[config.mk]
export PLATFORM = ihp-sg13g2
export DESIGN_NAME = exe_unit_seq_flat
export DESIGN_NICKNAME = d
export VERILOG_FILES = /design/src/rtl/exe_unit_seq_pkg.sv /design/src/rtl/exe_unit_seq_if.sv /design/src/rtl/exe_unit_seq_serial_core.sv /design/src/rtl/exe_unit_seq.sv /design/src/flat_wrapper.sv
export SDC_FILE = /design/constraint.sdc
export NUM_CORES = 1
export LEC_CHECK = 0
export BUFFER_PORTS_ARGS = -buffer_cell sg13g2_buf_4
export CORE_AREA = 18 18 153 156
export CTS_BUF_LIST = sg13g2_buf_16
export DETAILED_ROUTE_END_ITERATION = 7
export DIE_AREA = 0 0 171 174
export PLACE_DENSITY = 0.79
export SETUP_SLACK_MARGIN = 0.1
export SLEW_MARGIN = 40
export SYNTH_ARGS = -nofsm -noshare
export SYNTH_HDL_FRONTEND = slang
export SYNTH_HIERARCHICAL = 1
export SYNTH_SLANG_ARGS = --single-unit
[constraint.sdc]
create_clock -name i_clk -period 3.05 [get_ports i_clk]
set_input_delay 0.7625 -clock i_clk [delete_from_list [all_inputs] [get_ports i_clk]]
set_output_delay 0.7625 -clock i_clk [all_outputs]
set_load 0.01 [all_outputs]
[src/rtl/exe_unit_seq_pkg.sv]
// Shared definitions for the sequential execution unit: opcode encodings,
// FSM state type and the result-flag helper.
package exe_pkg;

  // Widest result the flag helper can inspect; BITS must not exceed this.
  localparam int FLAG_MAX_BITS = 64;

  localparam logic [3:0] OP_ADD  = 4'b0000;
  localparam logic [3:0] OP_NOR  = 4'b0001;
  localparam logic [3:0] OP_NAND = 4'b0010;
  localparam logic [3:0] OP_SHL  = 4'b0011;
  localparam logic [3:0] OP_SRA  = 4'b0100;
  localparam logic [3:0] OP_GRAY = 4'b0101;
  localparam logic [3:0] OP_ZCNT = 4'b0110;
  localparam logic [3:0] OP_OH2B = 4'b0111;
  localparam logic [3:0] OP_CRC  = 4'b1000;
  localparam logic [3:0] OP_SUB  = 4'b1001;
  localparam logic [3:0] OP_MUL  = 4'b1010;

  typedef enum logic [1:0] {
    IDLE = 2'd0,
    CALC = 2'd1,
    HOLD = 2'd2
  } state_t;

  // Returns {OF, BF, PF} for the low 'bits' bits of result:
  // all ones, exactly one bit set, odd number of set bits.
  function automatic logic [2:0] flags(input logic [FLAG_MAX_BITS-1:0] result,
                                       input int bits);
    int  ones;
    logic all_ones;
    ones     = 0;
    all_ones = 1'b1;
    for (int i = 0; i < FLAG_MAX_BITS; i++) begin
      if (i < bits) begin
        if (result[i]) ones++;
        else all_ones = 1'b0;
      end
    end
    return {all_ones, (ones == 1), ones[0]};
  endfunction

endpackage

[src/rtl/exe_unit_seq_if.sv]
// Operand/result handshake bundle for exe_unit_seq. The slave modport is the
// execution unit, the master modport is whoever issues work and drains results.
interface exe_unit_seq_if #(
  parameter int BITS = 8,
  parameter int N    = 4
);
  logic            i_valid;
  logic            o_ready;
  logic [N-1:0]    i_oper;
  logic [BITS-1:0] i_argA;
  logic [BITS-1:0] i_argB;
  logic            o_valid;
  logic            i_ready;
  logic [BITS-1:0] o_result;
  logic            o_OF;
  logic            o_BF;
  logic            o_PF;
  logic            o_VF;

  modport slave (
    input  i_valid, i_oper, i_argA, i_argB, i_ready,
    output o_ready, o_valid, o_result, o_OF, o_BF, o_PF, o_VF
  );

  modport master (
    output i_valid, i_oper, i_argA, i_argB, i_ready,
    input  o_ready, o_valid, o_result, o_OF, o_BF, o_PF, o_VF
  );
endinterface

[src/rtl/exe_unit_seq_serial_core.sv]
// Bit-serial datapath for exe_unit_seq: CRC over operand A (MSB first) and,
// when EXE_SEQ_MUL_EN is defined, an unsigned shift-add multiplier.
// A start pulse performs the first iteration immediately from the live
// operands; done pulses one cycle after the last of BITS iterations.
module exe_serial_core #(
  parameter int BITS  = 8,
  parameter int CRC_W = 4
) (
  input  logic             clk,
  input  logic             rst_n,
  input  logic             start,
`ifdef EXE_SEQ_MUL_EN
  input  logic             mul_sel,
  input  logic [BITS-1:0]  arg_b,
`endif
  input  logic [BITS-1:0]  arg_a,
  input  logic [CRC_W-1:0] poly,
  output logic             done,
  output logic [BITS-1:0]  result,
  output logic             ovf
);

  localparam int LEN = $clog2(BITS);

  logic             busy;
  logic [LEN-1:0]   cnt;
  logic [BITS-1:0]  data;
  logic [CRC_W-1:0] crc;
  logic [CRC_W-1:0] poly_q;

  logic [BITS-1:0]  data_cur;
  logic [CRC_W-1:0] crc_cur;
  logic [CRC_W-1:0] poly_cur;
  logic [CRC_W-1:0] crc_nxt;
  logic             fb;

  // One CRC step, sourcing fresh operands on start so no cycle is lost loading.
  always_comb begin
    crc_cur  = start ? '0 : crc;
    data_cur = start ? arg_a : data;
    poly_cur = start ? poly : poly_q;
    fb       = crc_cur[CRC_W-1] ^ data_cur[BITS-1];
    crc_nxt  = (crc_cur << 1) ^ (fb ? poly_cur : '0);
  end

  // Iteration counter and CRC/shift registers.
  always_ff @(posedge clk or negedge rst_n) begin
    if (!rst_n) begin
      busy   <= 1'b0;
      done   <= 1'b0;
      cnt    <= '0;
      data   <= '0;
      crc    <= '0;
      poly_q <= '0;
    end else begin
      done <= 1'b0;
      if (start) begin
        busy <= 1'b1;
        cnt  <= LEN'(1);
      end else if (busy) begin
        cnt <= cnt + LEN'(1);
        if (cnt == LEN'(BITS - 1)) begin
          busy <= 1'b0;
          done <= 1'b1;
        end
      end
      if (start || busy) begin
        crc    <= crc_nxt;
        data   <= data_cur << 1;
        poly_q <= poly_cur;
      end
    end
  end

`ifdef EXE_SEQ_MUL_EN
  logic [BITS-1:0] hi;
  logic [BITS-1:0] lo;
  logic [BITS-1:0] mcand;
  logic [BITS-1:0] hi_cur;
  logic [BITS-1:0] lo_cur;
  logic [BITS-1:0] mcand_cur;
  logic [BITS:0]   sum;
  logic            mul_q;

  // One shift-add step: add multiplicand when the multiplier LSB is set.
  always_comb begin
    hi_cur    = start ? '0 : hi;
    lo_cur    = start ? arg_b : lo;
    mcand_cur = start ? arg_a : mcand;
    sum       = {1'b0, hi_cur} + (lo_cur[0] ? {1'b0, mcand_cur} : '0);
  end

  // Product register {hi, lo} shifts right one place per iteration.
  always_ff @(posedge clk or negedge rst_n) begin
    if (!rst_n) begin
      hi    <= '0;
      lo    <= '0;
      mcand <= '0;
      mul_q <= 1'b0;
    end else begin
      if (start) mul_q <= mul_sel;
      if (start || busy) begin
        hi    <= sum[BITS:1];
        lo    <= {sum[0], lo_cur[BITS-1:1]};
        mcand <= mcand_cur;
      end
    end
  end

  assign result = mul_q ? lo : {{(BITS-CRC_W){1'b0}}, crc};
  assign ovf    = mul_q & (|hi);
`else
  assign result = {{(BITS-CRC_W){1'b0}}, crc};
  assign ovf    = 1'b0;
`endif

endmodule

[src/rtl/exe_unit_seq.sv]
// Handshaked sequential execution unit. Single-cycle ops answer one clock
// after acceptance; CRC (and multiply when EXE_SEQ_MUL_EN is defined) run
// bit-serially in exe_serial_core. Results and flags are held in HOLD until
// the consumer takes them.
module exe_unit_seq
  import exe_pkg::*;
#(
  parameter int BITS  = 8,
  parameter int N     = 4,
  parameter int CRC_W = 4
) (
  input logic          i_clk,
  input logic          i_rst_n,
  exe_unit_seq_if.slave bus
);

  localparam int LEN = $clog2(BITS);

  state_t          state;
  logic            accept;
  logic            is_serial;
  logic [BITS-1:0] result_q;
  logic            of_q, bf_q, pf_q, vf_q;

  logic [BITS-1:0] sc_result;
  logic            sc_vf;
  logic [2:0]      sc_flags;
  logic [BITS-1:0] sum_ab;
  logic [BITS-1:0] diff_ab;
  logic [BITS-1:0] zeros;
  logic [BITS-1:0] oh_idx;
  int              ones;
  logic            big_b;
  logic [LEN-1:0]  sh;

  logic            core_done;
  logic [BITS-1:0] core_result;
  logic            core_ovf;
  logic [2:0]      core_flags;

  assign bus.o_ready  = (state == IDLE);
  assign bus.o_valid  = (state == HOLD);
  assign bus.o_result = result_q;
  assign bus.o_OF     = of_q;
  assign bus.o_BF     = bf_q;
  assign bus.o_PF     = pf_q;
  assign bus.o_VF     = vf_q;

  assign accept = bus.i_valid && bus.o_ready;

`ifdef EXE_SEQ_MUL_EN
  assign is_serial = (bus.i_oper == N'(OP_CRC)) || (bus.i_oper == N'(OP_MUL));
`else
  assign is_serial = (bus.i_oper == N'(OP_CRC));
`endif

  // Single-cycle result from the live operands; only captured on accept.
  always_comb begin
    sc_result = '1;
    sc_vf     = 1'b0;
    sum_ab    = bus.i_argA + bus.i_argB;
    diff_ab   = bus.i_argA - bus.i_argB;
    zeros     = '0;
    oh_idx    = '0;
    ones      = 0;
    big_b     = ({1'b0, bus.i_argB} >= (BITS+1)'(BITS));
    sh        = bus.i_argB[LEN-1:0];
    for (int i = 0; i < BITS; i++) begin
      if (bus.i_argA[i]) begin
        ones++;
        oh_idx = BITS'(i);
      end else begin
        zeros = zeros + BITS'(1);
      end
    end
    case (bus.i_oper)
      N'(OP_ADD): begin
        sc_result = sum_ab;
        sc_vf = (bus.i_argA[BITS-1] == bus.i_argB[BITS-1]) &&
                (sum_ab[BITS-1] != bus.i_argA[BITS-1]);
      end
      N'(OP_NOR):  sc_result = ~(bus.i_argA | bus.i_argB);
      N'(OP_NAND): sc_result = ~(bus.i_argA & bus.i_argB);
      N'(OP_SHL):  sc_result = big_b ? '0 : (bus.i_argA << sh);
      N'(OP_SRA):  sc_result = big_b ? {BITS{bus.i_argA[BITS-1]}}
                                     : BITS'($signed(bus.i_argA) >>> sh);
      N'(OP_GRAY): sc_result = bus.i_argA ^ (bus.i_argA >> 1);
      N'(OP_ZCNT): sc_result = zeros;
      N'(OP_OH2B): sc_result = (ones == 1) ? oh_idx : '1;
      N'(OP_SUB): begin
        sc_result = diff_ab;
        sc_vf = (bus.i_argA[BITS-1] != bus.i_argB[BITS-1]) &&
                (diff_ab[BITS-1] != bus.i_argA[BITS-1]);
      end
      default: sc_result = '1;
    endcase
  end

  assign sc_flags   = flags(FLAG_MAX_BITS'(sc_result), BITS);
  assign core_flags = flags(FLAG_MAX_BITS'(core_result), BITS);

  exe_serial_core #(
    .BITS (BITS),
    .CRC_W(CRC_W)
  ) u_core (
    .clk    (i_clk),
    .rst_n  (i_rst_n),
    .start  (accept && is_serial),
`ifdef EXE_SEQ_MUL_EN
    .mul_sel(bus.i_oper == N'(OP_MUL)),
    .arg_b  (bus.i_argB),
`endif
    .arg_a  (bus.i_argA),
    .poly   (bus.i_argB[CRC_W-1:0]),
    .done   (core_done),
    .result (core_result),
    .ovf    (core_ovf)
  );

  // IDLE/CALC/HOLD sequencing with result and flag registers.
  always_ff @(posedge i_clk or negedge i_rst_n) begin
    if (!i_rst_n) begin
      state    <= IDLE;
      result_q <= '0;
      of_q     <= 1'b0;
      bf_q     <= 1'b0;
      pf_q     <= 1'b0;
      vf_q     <= 1'b0;
    end else begin
      case (state)
        IDLE: begin
          if (accept) begin
            if (is_serial) begin
              state <= CALC;
            end else begin
              state                <= HOLD;
              result_q             <= sc_result;
              {of_q, bf_q, pf_q}   <= sc_flags;
              vf_q                 <= sc_vf;
            end
          end
        end
        CALC: begin
          if (core_done) begin
            state                <= HOLD;
            result_q             <= core_result;
            {of_q, bf_q, pf_q}   <= core_flags;
            vf_q                 <= core_ovf;
          end
        end
        HOLD: begin
          if (bus.i_ready) state <= IDLE;
        end
        default: state <= IDLE;
      endcase
    end
  end

endmodule

[src/flat_wrapper.sv]
// flat-port wrapper written by rule: the top's interface ports become plain ports
module exe_unit_seq_flat import exe_pkg::*;
#(
  parameter int BITS  = 8,
  parameter int N     = 4,
  parameter int CRC_W = 4
)
  (i_clk, i_rst_n, bus_i_valid, bus_i_oper, bus_i_argA, bus_i_argB, bus_i_ready, bus_o_ready, bus_o_valid, bus_o_result, bus_o_OF, bus_o_BF, bus_o_PF, bus_o_VF);
  exe_unit_seq_if #(.BITS(BITS), .N(N)) bus_i ();
  input logic i_clk;
  input logic i_rst_n;
  input wire logic [$bits(bus_i.i_valid)-1:0] bus_i_valid;
  input wire logic [$bits(bus_i.i_oper)-1:0] bus_i_oper;
  input wire logic [$bits(bus_i.i_argA)-1:0] bus_i_argA;
  input wire logic [$bits(bus_i.i_argB)-1:0] bus_i_argB;
  input wire logic [$bits(bus_i.i_ready)-1:0] bus_i_ready;
  output wire logic [$bits(bus_i.o_ready)-1:0] bus_o_ready;
  output wire logic [$bits(bus_i.o_valid)-1:0] bus_o_valid;
  output wire logic [$bits(bus_i.o_result)-1:0] bus_o_result;
  output wire logic [$bits(bus_i.o_OF)-1:0] bus_o_OF;
  output wire logic [$bits(bus_i.o_BF)-1:0] bus_o_BF;
  output wire logic [$bits(bus_i.o_PF)-1:0] bus_o_PF;
  output wire logic [$bits(bus_i.o_VF)-1:0] bus_o_VF;
  assign bus_i.i_valid = bus_i_valid;
  assign bus_i.i_oper = bus_i_oper;
  assign bus_i.i_argA = bus_i_argA;
  assign bus_i.i_argB = bus_i_argB;
  assign bus_i.i_ready = bus_i_ready;
  assign bus_o_ready = bus_i.o_ready;
  assign bus_o_valid = bus_i.o_valid;
  assign bus_o_result = bus_i.o_result;
  assign bus_o_OF = bus_i.o_OF;
  assign bus_o_BF = bus_i.o_BF;
  assign bus_o_PF = bus_i.o_PF;
  assign bus_o_VF = bus_i.o_VF;
  exe_unit_seq #(.BITS(BITS), .N(N), .CRC_W(CRC_W)) u_core (.i_clk(i_clk), .i_rst_n(i_rst_n), .bus(bus_i));
endmodule
==> results.ini, run 1 <==
[floorplanning]
nWellTaps=0
die_h_um=174
start_util_pct=48.91
floorplan.core_area_um2=18290
ios=38
design.die.area_um2=29750
floorplan.die.width_um=171
floorplan.rows=36

[placement]
dpl_cell_area_um2=9685
buffer_ports.inserted=37
place.gp.congestion=0.5366
hpwlAfterDp_um=18230

[critical_path]
worst_ep_required_time_ns=3.09
timing.critical_path.to_type=register
cp_data_arrival_time_ns=2.92
worstSetupPathType=in2reg
path_max_fanout=8
timing.critical_path.from_type=input port

[timing]
max_freq_mhz=347.1
fanout_violations=0
fin_hold_ws_ns=0.2832
timing_worst_slew_pin_value_ns=0.3483
fin_worst_skew_ns=0.003236
timing.slew.headroom_pct=86.11
min_cycle_time_layout_ns=2.881
setup_repair_after_global_routing_missed_its_margin=false
timing.final.hold_violations=0
period_share_pct=94.46
final-setup-viol-count=0
drv_slew=0

[pwr]
proportion_of_power_drawn_by_flip_flops_and_latches_pct=36.6
clock_power_share_pct=24.3
sw_ratio_pct=31.14
power.leakage_uw=0.5448
pwr-share-comb_pct=39.1
p_int_uw=1710
ir_worst_vdd_v=0.006677
power.density_cell_area_nw_per_um2=234.8
power.switching_uw=773.6
report.power.total_uw=2484

[job]
timing.max_cap.violations=0

[layout]
post_route_cells_drive_above_1_share_pct=12.69
multi_input_area_um2=6383
layout.area.seq_um2=1666
finish.net_count=887
antenna-diode-count=0
layout.cell_area.non_filler_um2=10580
synthesis_to_layout_area_growth_pct=18.26
num-fill-cells=1024

[routing]
via_per_inst=7.225
vias=6264
final_antenna_net_count=0
post-route-drc-count=0
first_iter_violations=698
routedWlPerCell_um=26.98
drt_pre_antenna_iters=5
drt_wl_total_um=23390

[run_status]
outcome=complete, no violations

[clock_network]
ctsRootBufferMaster=sg13g2_buf_16
cts.path.max_buffers=2
tritoncts.num_buffers=9
cts_htree_levels=3
clkSinkCount=34
clk_latency_ns=0.16
tritoncts=done
cts.hold.buffers_added=0
cts.clk_slew.worst_paths_ns=0.02

[synthesis]
synth_area_per_cell_um2=12.17
yosysWarnings=5
yosys-top-cells-area=sg13g2_dfrbpq_1 (19%), sg13g2_o21ai_1 (5.8%), sg13g2_a221oi_1 (5.5%)
syn_inst=735
ys_types=38
ys.flop_type=sg13g2_dfrbpq_1
netlist_area_um2=8945
synthDominantAreaCellType=sg13g2_dfrbpq_1
post-synth-top-area-fraction_pct=18.62
yosys_register_bits=34
synth.yosys.seq_area_share_pct=18.62

[worst_hold_path]
worst_hold_path_type=reg2reg

[global_routing]
grt_remaining_overflow=0
grt_pass1_vias=5627
global_route.usage.total_pct=10.03
grt_start_max_net_pins=9
antenna_found_initial=0
grt_first_pass_wirelength_um=35790

## synthesized netlist by cell type, drive strengths merged (20+ instances only)
cell type  number
a21o           29
a21oi          45
a221oi         34
a22oi          26
and2           28
buf            74
dfrbpq         34
inv            35
mux2           20
nand2          62
nand3          44
nand4          32
nor2           62
o21ai          57
xnor2          24
## path summary, 6_finish.rpt
check	cells past startpoint	slack [ns]	startpoint	to
setup / recovery	17	0.17	bus_i_argB[0]	u_core/bus.o_OF
hold / removal	2	0.28	u_core/bus.o_result[1]	u_core/bus.o_result[1]
setup reg to reg	10	1.36	u_core/u_core/crc[2]	u_core/bus.o_BF
hold reg to reg	2	0.28	u_core/bus.o_result[1]	u_core/bus.o_result[1]
max in group asynchronous	3	1.70	i_rst_n	u_core/u_core/data[5]
min in group asynchronous	1	0.81	i_rst_n	u_core/state[0]
## power by group through the flow
| stage | registers, µW | clock network [µW] | logic [µW] |
|---|---|---|---|
| final | 909 | 603 | 972 |
| after global routing | 921 | 623 | 1060 |
| after detailed placement | 910 | 0 | 889 |
| after CTS | 909 | 605 | 903 |
| after floorplan | 896 | 0 | 633 |
| after global placement | 903 | 0 | 852 |
## cells by family (layout without fill, tap and decap cells)
| kind of cell | Yosys count | after routing | share of synthesized area (%) |
|---|---|---|---|
| other | 1 | 5 | 0.08114 |
| DFF | 34 | 34 | 18.62 |
| muxes | 25 | 25 | 6.187 |
| and+or+nand+nor | 339 | 339 | 35.36 |
| AOI/OAI and AO/OA | 191 | 191 | 23.26 |
| xor gates and xnor gates | 36 | 36 | 5.842 |
| buffers and inverters | 109 | 237 | 10.65 |
## cell usage in the layout (no fill, tap or decap), types with 17 or more instances in the layout
| master | n |
|---|---|
| sg13g2_a21o_1 | 28 |
| sg13g2_a21oi_1 | 39 |
| sg13g2_a221oi_1 | 34 |
| sg13g2_a22oi_1 | 26 |
| sg13g2_and2_1 | 28 |
| sg13g2_buf_1 | 110 |
| sg13g2_buf_2 | 24 |
| sg13g2_buf_4 | 45 |
| sg13g2_dfrbpq_1 | 34 |
| sg13g2_inv_1 | 39 |
| sg13g2_mux2_1 | 20 |
| sg13g2_nand2_1 | 61 |
| sg13g2_nand3_1 | 44 |
| sg13g2_nand4_1 | 32 |
| sg13g2_nor2_1 | 59 |
| sg13g2_nor2b_1 | 17 |
| sg13g2_o21ai_1 | 57 |
| sg13g2_xnor2_1 | 24 |
## routing by layer
layer / part of all wire (%) / GRT usage, % / wire length [µm]
Metal2: 48 / 25.39 / 11190
Metal3: 41 / 14.87 / 9560
Metal4: 11 / 1.029 / 2541
Metal5: 0.43 / 0 / 101
## through the flow
| step | setup WS [ns] | setup TNS [ns] | utilization [%] | std cells |
|---|---|---|---|---|
| final | 0.1691 | 0 | 57.84 | 867 |
| after global routing | 0.03687 | 0 | 57.84 | 867 |
| after CTS | 0.1003 | 0 | 55.37 | 828 |
| after detailed placement | -0.03992 | -0.05377 | 52.96 | 813 |
| after global placement | 0.03495 | 0 | 52.96 | 813 |
| after floorplan | 0.3010 | 0 | - | 739 |
## worst max-delay path: stages
cell            delay, ns
sg13g2_buf_4         0.11
sg13g2_buf_8         0.11
sg13g2_nand4_1       0.12
sg13g2_nand4_1       0.07
sg13g2_buf_4         0.11
sg13g2_buf_1         0.12
sg13g2_nor3_1        0.07
sg13g2_nor4_1        0.26
sg13g2_xnor2_1       0.15
sg13g2_and2_1        0.13
sg13g2_nor2_2        0.10
sg13g2_buf_1         0.11
sg13g2_xor2_1        0.18
sg13g2_xnor2_1       0.13
sg13g2_xnor2_1       0.11
sg13g2_and4_1        0.17
sg13g2_a21o_1        0.10
## flip-flops by register name, summed over array words and instances (netlist names)
| register | count |
|---|---|
| u_core/bus.o_BF | 1 |
| u_core/bus.o_OF | 1 |
| u_core/bus.o_PF | 1 |
| u_core/bus.o_VF | 1 |
| u_core/bus.o_result | 8 |
| u_core/state | 2 |
| u_core/u_core/busy | 1 |
| u_core/u_core/cnt | 3 |
| u_core/u_core/crc | 4 |
| u_core/u_core/data | 7 |
| u_core/u_core/done | 1 |
| u_core/u_core/poly_q | 4 |
## final cells by class
class | count | area share, %
clock inverters | 6 | 0.3087
repair buffers | 187 | 17.56
tie cells | 5 | 0.3431
inverters | 35 | 1.835
clock buffers | 9 | 3.859
flip-flops and latches | 34 | 15.75
multi-input cells | 591 | 60.34
## repair_timing
item                                    4_1_cts  5_1_grt
endpoints found under the setup margin        0        3
setup buffers                                 0       39
gates resized for setup                       0       30
Power figures use the tool's default switching activity.
==> run 2: changes to the inputs <==
CELL_PAD_IN_SITES_DETAIL_PLACEMENT = 1   (was unset)
CELL_PAD_IN_SITES_GLOBAL_PLACEMENT = 1   (was unset)
CORE_AREA = 22 22 183 186   (was 18 18 153 156)
DIE_AREA = 0 0 205 208   (was 0 0 171 174)
PLACE_DENSITY = 0.74   (was 0.79)
==> run 2 against run 1 <==
Critical path depth is the same. Clock power shrank 0.8%. Count of clock-buffer cells in the layout unchanged. Cell count rose by 2.1%. Combinational power grew 2.3%. Largest power group unchanged. Core utilization decreased by 16 points. Critical path type unchanged.
==> results.ini, run 2 (synthesized netlist as in run 1, its figures left out) <==
[run_status]
outcome=complete, no violations

[clock_network]
cts.path.max_buffers=2
cts_htree_levels=3
cts.clk_slew.worst_paths_ns=0.02
clkSinkCount=34
ctsRootBufferMaster=sg13g2_buf_16
tritoncts.num_buffers=9
tritoncts=done
clk_latency_ns=0.16

[pwr]
power.density_cell_area_nw_per_um2=229.6
power.leakage_uw=0.9208
sw_ratio_pct=30.82
power.switching_uw=771.3
ir_worst_vdd_v=0.003859
pwr-share-comb_pct=39.7
clock_power_share_pct=23.9
proportion_of_power_drawn_by_flip_flops_and_latches_pct=36.4
p_int_uw=1730

[timing]
drv_slew=0
fin_worst_skew_ns=0.001945
timing_worst_slew_pin_value_ns=0.3230
min_cycle_time_layout_ns=2.868
max_freq_mhz=348.7
setup_repair_after_global_routing_missed_its_margin=false
timing.slew.headroom_pct=87.12
final-setup-viol-count=0
fanout_violations=0
period_share_pct=94.03
timing.final.hold_violations=0

[global_routing]
grt_first_pass_wirelength_um=39160
grt_remaining_overflow=0
grt_pass1_vias=6026
global_route.usage.total_pct=7.822
globalRoutemetal3Util_pct=12.86
antenna_found_initial=0
grt.busiest_layer=Metal2
grt_start_max_net_pins=9
gr-usage-metal4_pct=0.2012
metal2_usage_pct=18.98

[routing]
vias=6035
first_iter_violations=254
post-route-drc-count=0
via_per_inst=6.819
final_antenna_net_count=0
drt_pre_antenna_iters=4
routedWlPerCell_um=29.35
drt_wl_total_um=25970

[critical_path]
timing.critical_path.to_type=register
worst_path_largest_cell_delay_ns=0.23
critical_path.startpoint=bus_i_argA[1]
reg2reg_to=u_core/bus.o_BF
worst_ep_required_time_ns=3.09
cp_data_arrival_time_ns=2.91
critPathTopFamily=compound AO/OA/AOI/OAI gates
crit_path_top_delay_cell=sg13g2_a221oi_1
rrSetupSlack_ns=1.46
timing.critical_path.from_type=input port
worst_r2r_path_depth=10
regToRegStartpoint=u_core/u_core/crc[2]
path_max_fanout=8
cp_common_cell=sg13g2_buf_1
crit_path_cell_trace=buf_16, buf_1, buf_4, nand3_1, a221oi_1, a221oi_1, a22oi_1, o21ai_1, o21ai_1, buf_1, nand3_1, and3_1, buf_1, a22oi_1, nand4_1, xnor2_1, a21o_1
worstSetupPathType=in2reg
critical_path_buf_inv_count=5

[layout]
finish.net_count=905
layout.area.seq_um2=1666
post_route_cells_drive_above_1_share_pct=11.53
synthesis_to_layout_area_growth_pct=21.83
largest_reg_flops=8
most_used_cells_in_the_layout_excluding_fill_and_tap_cells=sg13g2_buf_1 (130), sg13g2_nand2_1 (62), sg13g2_nor2_1 (60), sg13g2_o21ai_1 (57), sg13g2_buf_4 (48)
postLayoutCoreUtil_pct=41.69
multi_input_area_um2=6367
num-fill-cells=1993
layout.cells.most_common=sg13g2_buf_1
antenna-diode-count=0
layout.cell_area.non_filler_um2=10900

[floorplanning]
floorplan.rows=43
ios=38
floorplan.die.width_um=205
nWellTaps=0
die_h_um=208
floorplan.core_area_um2=26140
design.die.area_um2=42640
start_util_pct=34.22

[worst_hold_path]
worst_hold_startpoint=u_core/bus.o_PF
worst_hold_path_type=reg2reg
min_path_cells=2
hold_path_end=u_core/bus.o_PF

[placement]
buffer_ports.inserted=37
hpwlAfterDp_um=21080
place.gp.congestion=0.5175
dpl_cell_area_um2=10020

[job]
timing.max_cap.violations=0

## run 2: metal layers
layer	up-vias	routed length, µm
Metal1	2973	-
Metal2	2900	13360
Metal3	160	11650
Metal4	2	945
Metal5	-	11
## run 2: power by group through the flow
stage | Combinational (µW) | Clock, µW | Sequential (µW)
floorplan | 633 | 0 | 896
global placement | 909 | 0 | 908
detailed placement | 935 | 0 | 916
CTS | 944 | 607 | 913
global route | 1090 | 626 | 930
finish | 994 | 598 | 910
## run 2: worst max-delay path by stage
stage | slack (ns) | depth (start not counted) | to
finish | 0.18 | 17 | u_core/bus.o_OF
global route | 0.07 | 17 | u_core/bus.o_OF
CTS | 0.12 | 17 | u_core/bus.o_PF
detailed placement | -0.13 | 17 | u_core/bus.o_PF
global placement | 0.03 | 16 | u_core/bus.o_OF
floorplan | 0.30 | 15 | u_core/bus.o_OF
## run 2: per-stage QoR
| stage | setup TNS [ns] | hold slack [ns] | cells | power, µW | setup WS [ns] |
|---|---|---|---|---|---|
| detailed placement | -0.3699 | 0.2842 | 854 | 1851 | -0.1262 |
| floorplan | 0 | 0.2700 | 739 | 1529 | 0.3010 |
| finish | 0 | 0.2876 | 885 | 2502 | 0.1822 |
| global placement | 0 | 0.2739 | 853 | 1817 | 0.02630 |
| CTS | 0 | 0.2914 | 869 | 2464 | 0.1236 |
| global route | 0 | 0.3171 | 885 | 2643 | 0.06699 |
## run 2: final cells by class
class,count,share of cell area (%)
multi-input combinational,591,58.42
timing repair buffer,205,20.16
sequential,34,15.28
clock buffer,9,3.746
inverter,35,1.748
tie,5,0.3330
clock inverter,6,0.2997
## run 2: worst register-to-register path, stage delays in order, from the launching register on
cell and delay [ns]:
sg13g2_dfrbpq_1 0.28, sg13g2_inv_1 0.11, sg13g2_nor4_1 0.21, sg13g2_a21oi_1 0.07, sg13g2_o21ai_1 0.08, sg13g2_mux2_1 0.14, sg13g2_a22oi_1 0.09, sg13g2_or3_1 0.17
sg13g2_a21oi_1 0.12, sg13g2_nand3b_1 0.11, sg13g2_o21ai_1 0.09
## run 2: what timing repair did
action | CTS | global route
setup endpoints to repair | 3 | 3
hold buffers | 0 | 0
setup buffers | 0 | 16
resized for setup | 2 | 35
pin swaps | 0 | 36
==> run 3: changes to the inputs <==
ABC_AREA = 1   (was unset)
CORE_AREA = 22 22 163 166   (was 22 22 183 186)
DIE_AREA = 0 0 185 188   (was 0 0 205 208)
PLACE_DENSITY = 0.77   (was 0.74)
==> run 3 against run 2 <==
The run now ends with setup timing unresolved. Global-route usage is 0.40 points lower. Routed wire length is 20% lower. Total power hardly changed. Clock power hardly changed. Count of clock-buffer cells in the layout stayed put. Setup slack worse by 0.33 ns. Highest routed layer unchanged.
==> results.ini, run 3 <==
[layout]
synthesis_to_layout_area_growth_pct=27.88
finish.net_count=820
antenna-diode-count=0
num-fill-cells=1568
most_used_cells_in_the_layout_excluding_fill_and_tap_cells=sg13g2_nand2_1 (115), sg13g2_buf_1 (105), sg13g2_inv_1 (103), sg13g2_o21ai_1 (77), sg13g2_nor2_1 (63)
postLayoutCoreUtil_pct=44.30
post_route_cells_drive_above_1_share_pct=15.63
largest_reg_flops=8
layout.cell_area.non_filler_um2=8715
layout.cells.most_common=sg13g2_nand2_1

[synthesis]
yosysWarnings=5
synth_top_cells_by_count=sg13g2_nand2_1 (133), sg13g2_inv_1 (101), sg13g2_o21ai_1 (77)
post-synth-top-count-cell=sg13g2_nand2_1
syn_inst=648
netlist_area_um2=6815
post-synth-top-area-fraction_pct=24.44
synth.yosys.seq_area_share_pct=24.44
yosys_register_bits=34
synth_area_per_cell_um2=10.52
synthDominantAreaCellType=sg13g2_dfrbpq_1
yosys-top-cells-area=sg13g2_dfrbpq_1 (24%), sg13g2_nand2_1 (14%), sg13g2_o21ai_1 (10%)
ys.flop_type=sg13g2_dfrbpq_1
ys_types=35

[timing]
max_freq_mhz=313.2
min_cycle_time_layout_ns=3.193
worst_slack_ns=-0.1433
fin_hold_ws_ns=0.2900
fin_worst_skew_ns=0.002993
timing_worst_slew_pin_value_ns=0.3784
timing.slew.headroom_pct=84.91
drv_slew=0
setup_repair_after_global_routing_missed_its_margin=true
fanout_violations=0
timing.final.hold_violations=0
period_share_pct=104.7
final-setup-viol-count=5

[floorplanning]
start_util_pct=34.65
design.die.area_um2=34780
die_h_um=188
floorplan.die.width_um=185
ios=38
floorplan.rows=37
nWellTaps=0
floorplan.core_area_um2=19670

[critical_path]
worst_ep_required_time_ns=3.08
worstSetupPathType=in2reg
critical_path_buf_inv_count=22
critPathTopFamily=buffers and inverters
timing.critical_path.from_type=input port
timing.critical_path.to_type=register
cp_data_arrival_time_ns=3.22
cp_common_cell=sg13g2_buf_1
path_max_fanout=4
crit_path_top_delay_cell=sg13g2_nand3_1
worst_path_largest_cell_delay_ns=0.13

[routing]
via_per_inst=6.124
metal4_wirelength_um=992
vias=4899
drt_wl_total_um=20720
routedWlPerCell_um=25.90
wl_metal2_um=10980
post-route-drc-count=0
first_iter_violations=202
final_antenna_net_count=0
dr_wl_metal3_um=8739
drt_pre_antenna_iters=5

[placement]
dpl_cell_area_um2=7597
place.gp.congestion=0.5022
buffer_ports.inserted=37
hpwlAfterDp_um=15220
dp_worst_setup_slack_ns=-0.2090

[clock_network]
cts_htree_levels=3
ctsRootBufferMaster=sg13g2_buf_16
tritoncts.num_buffers=9
clk_latency_ns=0.16
cts.clk_slew.worst_paths_ns=0.02
cts.hold.buffers_added=0
tritoncts=done
cts.path.max_buffers=2
clkSinkCount=34

[worst_hold_path]
worst_hold_path_type=reg2reg

[global_routing]
grt_pass1_vias=4773
grt_remaining_overflow=0
grt_start_max_net_pins=9
antenna_found_initial=0
global_route.usage.total_pct=7.418
grt_first_pass_wirelength_um=30370

[pwr]
ir_worst_vdd_v=0.005539
power.leakage_uw=0.6402
power.density_cell_area_nw_per_um2=287.2
report.power.total_uw=2503

[run_status]
violated_checks=setup timing
outcome=complete, but fails checks

[job]
timing.max_cap.violations=0

## run 3: where the power goes
group / internal [µW] / total, µW / switching [µW]
Clock: 434 / 600 / 166
Combinational: 412 / 973 / 560
Sequential: 861 / 930 / 69.4
## run 3: timing repair
action | in CTS | in global routing
endpoints found under the setup margin | 3 | 4
gates resized for setup | 17 | 31
cloned | 0 | 0
setup buffers | 27 | 31
hold endpoints to repair | 0 | 0
pin swaps | 21 | 25
## run 3: routing by layer
metal   GRT usage, %  part of all wire [%]
Metal2         18.63                    53
Metal3         11.74                    42
Metal4             0                   4.8
Metal5             0                 0.063
## run 3: path summary, 6_finish.rpt
path / to / slack [ns] / cells after the start / startpoint
max: u_core/bus.o_result[1] / -0.14 / 31 / bus_i_oper[0]
min: u_core/u_core/data[4] / 0.29 / 2 / u_core/u_core/data[4]
max reg2reg: u_core/u_core/data[7] / 1.15 / 8 / u_core/state[1]
min reg2reg: u_core/u_core/data[4] / 0.29 / 2 / u_core/u_core/data[4]
max in group asynchronous: u_core/bus.o_result[4] / 1.70 / 3 / i_rst_n
min in group asynchronous: u_core/u_core/cnt[0] / 0.80 / 1 / i_rst_n
## run 3: area by class of cell
type	count	area (µm²)	area share [%]
Tie cell	5	36.29	0.4164
Inverter	104	593.3	6.808
Sequential cell	34	1666	19.11
Clock buffer	9	408.2	4.685
Clock inverter	6	32.66	0.3748
Timing Repair Buffer	159	1575	18.07
Multi-Input combinational cell	483	4404	50.53
## run 3: cells by family after synthesis
| family | count (synthesis) | share of synthesized area, % |
|---|---|---|
| AND/OR/NAND/NOR | 331 | 40.18 |
| AO/OA/AOI/OAI | 136 | 19.03 |
| buffers and inverters | 130 | 12.78 |
| flip-flops | 34 | 24.44 |
| XOR/XNOR | 15 | 3.195 |
| multiplexers | 1 | 0.2662 |
| other | 1 | 0.1065 |
## run 3: per-stage QoR
step	TNS [ns]	std cells
after detailed placement	-0.5749	727
final	-0.4716	800
after CTS	0	769
after global placement	0	727
after global routing	-1.471	800
after floorplan	0	652
## run 3: worst register-to-register path, stage delays in order (launching register included)
cell             delay, ns
sg13g2_dfrbpq_1       0.18
sg13g2_nor2_1         0.17
sg13g2_nand4_1        0.31
sg13g2_nor2_1         0.38
sg13g2_buf_1          0.21
sg13g2_buf_1          0.18
sg13g2_nor2b_1        0.14
sg13g2_a22oi_1        0.12
sg13g2_o21ai_1        0.08
